## config.mk

```make
export PLATFORM = asap7
export DESIGN_NAME = ch0re_pipe_ctrl_flat
export DESIGN_NICKNAME = d
export VERILOG_FILES = /design/src/rtl/ch0re_pipe_ctrl_if.sv /design/src/rtl/ch0re_pipe_ctrl.sv /design/src/flat_wrapper.sv
export SDC_FILE = /design/constraint.sdc
export NUM_CORES = 1
export LEC_CHECK = 0
export ABC_AREA = 1
export BUFFER_PORTS_ARGS = -buffer_cell BUFx3_ASAP7_75t_R
export CAP_MARGIN = 20
export CORE_ASPECT_RATIO = 1.75
export CORE_MARGIN = 1
export CORE_UTILIZATION = 35
export CORNER = BC
export CTS_CLUSTER_DIAMETER = 50
export DETAILED_ROUTE_END_ITERATION = 10
export SLEW_MARGIN = 20
export SYNTH_ARGS = -nofsm -noshare
export SYNTH_HDL_FRONTEND = slang
export SYNTH_SLANG_ARGS = --single-unit
```

## constraint.sdc

```tcl
# times in ps, capacitances in fF
create_clock -name clk -period 520 [get_ports clk]
set_clock_uncertainty 20 [all_clocks]
set_input_delay 156 -clock clk [delete_from_list [all_inputs] [get_ports clk]]
set_output_delay 156 -clock clk [all_outputs]
set_load 2 [all_outputs]
```

## src/rtl/ch0re_pipe_ctrl_if.sv

```systemverilog
// Bundle between the ch0re datapath and its pipeline control block.
// The datapath drives decode, redirect and freeze information (master); the control block answers with enables and selects (slave).
interface ch0re_pipe_ctrl_if #(
   parameter int XLEN    = 64,
   parameter int RADDR_W = 5,
   parameter int NSTAGES = 5,
   parameter int SELW    = $clog2(NSTAGES)
);
   logic                 i_freeze;
   logic [RADDR_W-1:0]   i_id_rs1;
   logic [RADDR_W-1:0]   i_id_rs2;
   logic                 i_id_use_rs1;
   logic                 i_id_use_rs2;
   logic [RADDR_W-1:0]   i_id_rd;
   logic                 i_id_wen;
   logic                 i_id_is_load;
   logic                 i_redirect;
   logic [XLEN-1:0]      i_redirect_pc;

   logic [XLEN-1:0]      o_pc;
   logic [NSTAGES-1:0]   o_stage_en;
   logic [NSTAGES-2:0]   o_stage_valid;
   logic                 o_load_use_stall;
   logic [SELW-1:0]      o_fwd_sel_rs1;
   logic [SELW-1:0]      o_fwd_sel_rs2;
   logic                 o_id_bypass_rs1;
   logic                 o_id_bypass_rs2;
   logic                 o_rf_wen;
   logic [RADDR_W-1:0]   o_rf_waddr;
   logic [63:0]          o_instret;

   modport master (
      output i_freeze, i_id_rs1, i_id_rs2, i_id_use_rs1, i_id_use_rs2,
             i_id_rd, i_id_wen, i_id_is_load, i_redirect, i_redirect_pc,
      input  o_pc, o_stage_en, o_stage_valid, o_load_use_stall,
             o_fwd_sel_rs1, o_fwd_sel_rs2, o_id_bypass_rs1, o_id_bypass_rs2,
             o_rf_wen, o_rf_waddr, o_instret
   );

   modport slave (
      input  i_freeze, i_id_rs1, i_id_rs2, i_id_use_rs1, i_id_use_rs2,
             i_id_rd, i_id_wen, i_id_is_load, i_redirect, i_redirect_pc,
      output o_pc, o_stage_en, o_stage_valid, o_load_use_stall,
             o_fwd_sel_rs1, o_fwd_sel_rs2, o_id_bypass_rs1, o_id_bypass_rs2,
             o_rf_wen, o_rf_waddr, o_instret
   );
endinterface

```

## src/rtl/ch0re_pipe_ctrl.sv

```systemverilog
// Pipeline control for the ch0re in-order RV64I core.
// It owns the PC and the per-stage hazard scoreboard; the datapath keeps all payload data.
module ch0re_pipe_ctrl #(
   parameter int              NSTAGES    = 5,
   parameter int              XLEN       = 64,
   parameter int              RADDR_W    = 5,
   parameter logic [XLEN-1:0] RESET_PC   = 'h150,
   parameter int              LOAD_READY = 4
) (
   input  logic          clk,
   input  logic          rst_n,
   ch0re_pipe_ctrl_if.slave bus
);
   localparam int SELW = $clog2(NSTAGES);

   logic [XLEN-1:0]    pc_q;
   logic [63:0]        instret_q;
   logic [NSTAGES-1:1] valid_q;
   logic [RADDR_W-1:0] rd_q      [2:NSTAGES-1];
   logic               wen_q     [2:NSTAGES-1];
   logic               is_load_q [2:NSTAGES-1];
   logic [RADDR_W-1:0] ex_rs1_q;
   logic [RADDR_W-1:0] ex_rs2_q;
   logic               ex_use_rs1_q;
   logic               ex_use_rs2_q;

   logic [NSTAGES-1:2] writer;
   logic               load_use;
   logic               redirect_go;
   logic [SELW-1:0]    fwd_sel_rs1;
   logic [SELW-1:0]    fwd_sel_rs2;
   logic               fwd_load_rs1;
   logic               fwd_load_rs2;

   // R[1] carries only a valid bit: its rd/wen/load are decoded from its payload and arrive on i_id_*.
   always_comb begin
      writer = '0;
      for (int k = 2; k < NSTAGES; k++) begin
         writer[k] = valid_q[k] & wen_q[k] & (rd_q[k] != '0);
      end
   end

   // Loads still short of LOAD_READY cannot be forwarded, so a dependent ID instruction waits.
   always_comb begin
      load_use = 1'b0;
      for (int k = 2; k <= LOAD_READY - 2; k++) begin
         if (writer[k] && is_load_q[k] &&
             ((bus.i_id_use_rs1 && rd_q[k] == bus.i_id_rs1) ||
              (bus.i_id_use_rs2 && rd_q[k] == bus.i_id_rs2))) begin
            load_use = valid_q[1];
         end
      end
   end

   assign redirect_go = bus.i_redirect & ~bus.i_freeze;

   always_comb begin
      bus.o_stage_en = '1;
      if (bus.i_freeze) begin
         bus.o_stage_en = '0;
      end else if (!bus.i_redirect && load_use) begin
         bus.o_stage_en[1:0] = 2'b00;
      end
   end

   // Scanning from the oldest stage down leaves the youngest matching writer selected.
   always_comb begin
      fwd_sel_rs1  = '0;
      fwd_sel_rs2  = '0;
      fwd_load_rs1 = 1'b0;
      fwd_load_rs2 = 1'b0;
      for (int k = NSTAGES - 1; k >= 3; k--) begin
         if (valid_q[2] && ex_use_rs1_q && writer[k] && rd_q[k] == ex_rs1_q) begin
            fwd_sel_rs1  = SELW'(k);
            fwd_load_rs1 = is_load_q[k] && (k < LOAD_READY);
         end
         if (valid_q[2] && ex_use_rs2_q && writer[k] && rd_q[k] == ex_rs2_q) begin
            fwd_sel_rs2  = SELW'(k);
            fwd_load_rs2 = is_load_q[k] && (k < LOAD_READY);
         end
      end
   end

   assert property (@(posedge clk) disable iff (!rst_n) !(fwd_load_rs1 || fwd_load_rs2));

   always_ff @(posedge clk or negedge rst_n) begin
      if (!rst_n) begin
         pc_q         <= RESET_PC;
         instret_q    <= '0;
         valid_q      <= '0;
         ex_rs1_q     <= '0;
         ex_rs2_q     <= '0;
         ex_use_rs1_q <= 1'b0;
         ex_use_rs2_q <= 1'b0;
         for (int k = 2; k < NSTAGES; k++) begin
            rd_q[k]      <= '0;
            wen_q[k]     <= 1'b0;
            is_load_q[k] <= 1'b0;
         end
      end else if (!bus.i_freeze) begin
         instret_q <= instret_q + 64'(valid_q[NSTAGES-1]);
         for (int k = 3; k < NSTAGES; k++) begin
            valid_q[k]   <= valid_q[k-1];
            rd_q[k]      <= rd_q[k-1];
            wen_q[k]     <= wen_q[k-1];
            is_load_q[k] <= is_load_q[k-1];
         end
         if (redirect_go) begin
            pc_q       <= bus.i_redirect_pc;
            valid_q[1] <= 1'b0;
            valid_q[2] <= 1'b0;
         end else if (load_use) begin
            valid_q[2] <= 1'b0;
         end else begin
            pc_q         <= pc_q + XLEN'(4);
            valid_q[1]   <= 1'b1;
            valid_q[2]   <= valid_q[1];
            rd_q[2]      <= bus.i_id_rd;
            wen_q[2]     <= bus.i_id_wen;
            is_load_q[2] <= bus.i_id_is_load;
            ex_rs1_q     <= bus.i_id_rs1;
            ex_rs2_q     <= bus.i_id_rs2;
            ex_use_rs1_q <= bus.i_id_use_rs1;
            ex_use_rs2_q <= bus.i_id_use_rs2;
         end
      end
   end

   assign bus.o_pc             = pc_q;
   assign bus.o_instret        = instret_q;
   assign bus.o_stage_valid    = valid_q;
   assign bus.o_load_use_stall = load_use;
   assign bus.o_fwd_sel_rs1    = fwd_sel_rs1;
   assign bus.o_fwd_sel_rs2    = fwd_sel_rs2;
   assign bus.o_id_bypass_rs1  = writer[NSTAGES-1] & valid_q[1] & bus.i_id_use_rs1 &
                                 (rd_q[NSTAGES-1] == bus.i_id_rs1);
   assign bus.o_id_bypass_rs2  = writer[NSTAGES-1] & valid_q[1] & bus.i_id_use_rs2 &
                                 (rd_q[NSTAGES-1] == bus.i_id_rs2);
   assign bus.o_rf_wen         = writer[NSTAGES-1] & ~bus.i_freeze;
   assign bus.o_rf_waddr       = rd_q[NSTAGES-1];
endmodule

```

## src/flat_wrapper.sv

```systemverilog
// flat-port wrapper written by rule: the top's interface ports become plain ports
module ch0re_pipe_ctrl_flat 
#(
   parameter int              NSTAGES    = 5,
   parameter int              XLEN       = 64,
   parameter int              RADDR_W    = 5,
   parameter logic [XLEN-1:0] RESET_PC   = 'h150,
   parameter int              LOAD_READY = 4
)
  (clk, rst_n, bus_i_freeze, bus_i_id_rs1, bus_i_id_rs2, bus_i_id_use_rs1, bus_i_id_use_rs2, bus_i_id_rd, bus_i_id_wen, bus_i_id_is_load, bus_i_redirect, bus_i_redirect_pc, bus_o_pc, bus_o_stage_en, bus_o_stage_valid, bus_o_load_use_stall, bus_o_fwd_sel_rs1, bus_o_fwd_sel_rs2, bus_o_id_bypass_rs1, bus_o_id_bypass_rs2, bus_o_rf_wen, bus_o_rf_waddr, bus_o_instret);
  ch0re_pipe_ctrl_if #(.XLEN(XLEN), .RADDR_W(RADDR_W), .NSTAGES(NSTAGES)) bus_i ();
  input  logic clk;
  input  logic rst_n;
  input wire logic [$bits(bus_i.i_freeze)-1:0] bus_i_freeze;
  input wire logic [$bits(bus_i.i_id_rs1)-1:0] bus_i_id_rs1;
  input wire logic [$bits(bus_i.i_id_rs2)-1:0] bus_i_id_rs2;
  input wire logic [$bits(bus_i.i_id_use_rs1)-1:0] bus_i_id_use_rs1;
  input wire logic [$bits(bus_i.i_id_use_rs2)-1:0] bus_i_id_use_rs2;
  input wire logic [$bits(bus_i.i_id_rd)-1:0] bus_i_id_rd;
  input wire logic [$bits(bus_i.i_id_wen)-1:0] bus_i_id_wen;
  input wire logic [$bits(bus_i.i_id_is_load)-1:0] bus_i_id_is_load;
  input wire logic [$bits(bus_i.i_redirect)-1:0] bus_i_redirect;
  input wire logic [$bits(bus_i.i_redirect_pc)-1:0] bus_i_redirect_pc;
  output wire logic [$bits(bus_i.o_pc)-1:0] bus_o_pc;
  output wire logic [$bits(bus_i.o_stage_en)-1:0] bus_o_stage_en;
  output wire logic [$bits(bus_i.o_stage_valid)-1:0] bus_o_stage_valid;
  output wire logic [$bits(bus_i.o_load_use_stall)-1:0] bus_o_load_use_stall;
  output wire logic [$bits(bus_i.o_fwd_sel_rs1)-1:0] bus_o_fwd_sel_rs1;
  output wire logic [$bits(bus_i.o_fwd_sel_rs2)-1:0] bus_o_fwd_sel_rs2;
  output wire logic [$bits(bus_i.o_id_bypass_rs1)-1:0] bus_o_id_bypass_rs1;
  output wire logic [$bits(bus_i.o_id_bypass_rs2)-1:0] bus_o_id_bypass_rs2;
  output wire logic [$bits(bus_i.o_rf_wen)-1:0] bus_o_rf_wen;
  output wire logic [$bits(bus_i.o_rf_waddr)-1:0] bus_o_rf_waddr;
  output wire logic [$bits(bus_i.o_instret)-1:0] bus_o_instret;
  assign bus_i.i_freeze = bus_i_freeze;
  assign bus_i.i_id_rs1 = bus_i_id_rs1;
  assign bus_i.i_id_rs2 = bus_i_id_rs2;
  assign bus_i.i_id_use_rs1 = bus_i_id_use_rs1;
  assign bus_i.i_id_use_rs2 = bus_i_id_use_rs2;
  assign bus_i.i_id_rd = bus_i_id_rd;
  assign bus_i.i_id_wen = bus_i_id_wen;
  assign bus_i.i_id_is_load = bus_i_id_is_load;
  assign bus_i.i_redirect = bus_i_redirect;
  assign bus_i.i_redirect_pc = bus_i_redirect_pc;
  assign bus_o_pc = bus_i.o_pc;
  assign bus_o_stage_en = bus_i.o_stage_en;
  assign bus_o_stage_valid = bus_i.o_stage_valid;
  assign bus_o_load_use_stall = bus_i.o_load_use_stall;
  assign bus_o_fwd_sel_rs1 = bus_i.o_fwd_sel_rs1;
  assign bus_o_fwd_sel_rs2 = bus_i.o_fwd_sel_rs2;
  assign bus_o_id_bypass_rs1 = bus_i.o_id_bypass_rs1;
  assign bus_o_id_bypass_rs2 = bus_i.o_id_bypass_rs2;
  assign bus_o_rf_wen = bus_i.o_rf_wen;
  assign bus_o_rf_waddr = bus_i.o_rf_waddr;
  assign bus_o_instret = bus_i.o_instret;
  ch0re_pipe_ctrl #(.NSTAGES(NSTAGES), .XLEN(XLEN), .RADDR_W(RADDR_W), .RESET_PC(RESET_PC), .LOAD_READY(LOAD_READY)) u_core (.clk(clk), .rst_n(rst_n), .bus(bus_i));
endmodule
```

==> qor.yml <==
timing:
  max_freq_mhz: 2140
  finalHoldViolCount: 0
  worst_slack_ps: 53.2
  drv_slew: 0
  maxSlewHeadroom_pct: 42.6
  min_period_ps: 467
  rsz0062_at_grt: "no"
  whs_ps: 19.9
  fin_tns_setup_ps: 0
  period_share_pct: 89.8
  worstMarginPinSlew_ps: 184
  setup_viol: 0
placed_design:
  dp.cells: 2103
  io_buffers: 238
  gp_congestion: 0.588
  dpl_worst_slack_ps: 48.8
  dp_hpwl_mm: 4.41
  dpl_cell_area_um2: 220
synth:
  synth_area_leaders: "DFFASRHQNx1 (33%), NOR2x1 (13%), NAND2x1 (12%)"
  yosys.area_share.simple_pct: 38.4
  syn-mean-instance-area_um2: 0.124
  synth_top_area_share_pct: 32.7
  yosysUniqueCellTypes: 37
  async_reset_ff_share_pct: 100
  ys.flop_type: "DFFASRHQNx1"
  synth_comb_area_leader: "simple AND/OR/NAND/NOR gates"
  synth_xor_area_share_pct: 7.40
  synth_fa_ha_area_share_pct: 0
  netlist_area_um2: 189
  yosysWarnings: 1
  synth_seq_cells: 163
  synth_area_leader_cell: "DFFASRHQNx1"
  syn_inst: 1521
  synth-compound-area-share_pct: 13.8
  seq_area_frac_synth_pct: 32.7
clocking:
  path_clk_slew_ps: 11
  cts_buffers: 17
  htree_levels: 4
  clk_latency_ps: 62
  postCtsSetupRepairBufs: 0
  cts_buffer_depth: 2
  cts_sinks: 163
  ctsResizeCount: 0
  cts_tree: "built"
  cts_root_buf: "BUFx8"
  ctsHoldBuffers: 0
detailed_routing:
  routed_wl_mm: 5.38
  wl_per_cell_um: 2.52
  wl_m3_mm: 2.99
  dr_total_vias: 14200
  drt_iter0_markers: 150
  route.detailed.drc: 0
  wl_m4_um: 497
  dr.pass1.iters: 5
  wl_m2_mm: 1.71
  drtAntennaViolNets: 0
  vias_per_cell: 6.64
floorplan:
  coreArea_um2: 534
  ios: 239
  dieHeight_um: 32.7
  start_util_pct: 35.4
  rows: 113
  design.die.area_um2: 640
  die_w_um: 19.6
setup_path:
  cp.required_ps: 344
  worstPathMaxFanout: 4
  cpPeakStageDelay_ps: 25
  crit_type: "primary input to output port"
  startpoint_type: "primary input"
  crit_chain: "BUFx3 > INVx1 > OAI21x1 > NOR2x1 > NAND3x1 > AOI21x1 > AOI21x1 > BUFx3"
  worst_path_dominant_cell_family: "compound AO/OA/AOI/OAI gates"
  cp.buffers_inverters: 3
  critical_path_arrival_ps: 291
  end_kind: "output port"
  worst_path_max_delay_cell: "AOI21x1"
hold_path:
  worstHoldPathType: "flip-flop to flip-flop"
flow_run:
  cap_violations: 0
cells_and_area:
  final_cell_area_um2: 226
  drive_gt1_share_pct: 24.3
  diodes: 0
  fin_cells: 2135
  fill_cells: 2819
  layout.nets: 1983
  area_growth_syn_to_layout_pct: 19.7
  final_core_util_pct: 42.4
grt:
  track_usage_pct: 10.2
  grt_max_degree: 60
  grt_pass1_vias: 13500
  overflow: 0
  grt_first_pass_wirelength_mm: 7.89
power:
  p_total_mw: 1.53
  irDropWorstVdd_mv: 3.53
  powerDensity_mw_per_mm2: 6750
  total_leakage_power_nw: 121
outcome:
  status: "completed"
[sequential cells by signal (all words and copies together) (netlist names)]
register	count
u_core.bus.o_instret	64
u_core.bus.o_pc	64
u_core.bus.o_rf_waddr	5
u_core.bus.o_stage_valid	4
u_core.ex_rs1_q	5
u_core.ex_rs2_q	5
u_core.ex_use_rs1_q	1
u_core.ex_use_rs2_q	1
u_core.is_load_q	1
u_core.rd_q	10
u_core.wen_q	3
[metal layers]
metal | share of wire (%) | vias to the layer above | track usage, %
M3 | 56 | 716 | 23.8
M2 | 32 | 7986 | 18.7
M4 | 9.2 | 123 | 3.52
M5 | 3.2 | 2 | 3.02
M7 | 0.037 | - | 0
M1 | - | 5357 | -
M6 | 0 | 2 | 0
[cell usage in the layout (no fill, tap or decap), types with 4 or more instances in the layout]
master       synthesis  final
XNOR2x2             24     24
AND4x1              21     21
NAND2x2              9      9
OR4x1               19     19
OAI21x1             65     65
INVx1              197    196
AOI21x1             98     98
NAND2x1            269    269
BUFx16f              0     16
NOR2x2              14     15
BUFx3                5    251
OA21x2              14     14
NAND3x1             30     30
DFFASRHQNx1        163    163
AND2x2              41     41
AO21x1              48     48
TIEHIx1              1    163
AND3x1              79     79
OR5x1                4      4
INVx3                0      5
OAI22x1              4      4
INVx2                6      7
INVx5                0      5
XOR2x2              61     61
NOR3x1               7      7
NOR2x1             271    270
[cell usage after synthesis, types with 2 or more instances]
| library cell | instances |
|---|---|
| OR2x2 | 3 |
| NAND3x1 | 30 |
| AOI21x1 | 98 |
| BUFx12f | 3 |
| AND3x1 | 79 |
| OA21x2 | 14 |
| OAI21x1 | 65 |
| INVx2 | 6 |
| XNOR2x2 | 24 |
| DFFASRHQNx1 | 163 |
| BUFx2 | 43 |
| OR5x1 | 4 |
| INVx1 | 197 |
| NOR3x1 | 7 |
| AND2x2 | 41 |
| NOR2x2 | 14 |
| AND4x1 | 21 |
| OAI22x1 | 4 |
| OR4x1 | 19 |
| AO21x1 | 48 |
| AOI22x1 | 2 |
| BUFx3 | 5 |
| AO22x1 | 2 |
| NAND2x1 | 269 |
| BUFx6f | 5 |
| XOR2x2 | 61 |
| BUFx4f | 4 |
| XOR2x1 | 2 |
| NAND2x2 | 9 |
| NOR2x1 | 271 |
| AND5x1 | 2 |
[where the power goes]
part	leakage (nW)	switching [mW]	internal (mW)
clock network	6.37	0.223	0.323
registers	18.1	0.0821	0.418
logic	96.4	0.262	0.219
[kinds of logic after synthesis]
family / after synthesis
buffers and inverters: 263
flip-flops: 163
XOR/XNOR: 87
AND/OR/NAND/NOR: 772
other: 1
AO/OA/AOI/OAI: 235
[layout make-up]
class,instances,area (µm²),share of cell area (%)
clock inverter,11,0.962,0.425
timing repair buffer,254,22.4,9.90
multi-input combinational,1094,113,49.8
clock buffer,21,5.70,2.52
inverter,203,8.98,3.97
tap,226,6.59,2.91
tie,163,7.13,3.15
sequential,163,61.8,27.3
[worst reg2reg max path: stages, from the launching register on]
cell,delay [ps]
DFFASRHQNx1,63
XOR2x2,36
NAND2x1,10
NOR2x1,9
NAND2x1,12
AOI21x1,18
AOI21x1,26
BUFx3,45
NOR2x1,52
AOI21x1,13
[worst paths after layout]
kind	start	endpoint	slack (ps)	cells after the start
setup / recovery	bus_i_id_rs2[2]	bus_o_stage_en[1]	53	8
hold / removal	u_core.bus.o_stage_valid[0]	u_core.bus.o_stage_valid[1]	20	1
setup reg to reg	u_core.rd_q[11]	u_core.bus.o_pc[30]	199	9
hold reg to reg	u_core.bus.o_stage_valid[0]	u_core.bus.o_stage_valid[1]	20	1
max in group asynchronous	rst_n	u_core.bus.o_pc[62]	292	2
min in group asynchronous	rst_n	u_core.bus.o_instret[6]	82	1
(Power assumes the default switching activity.)
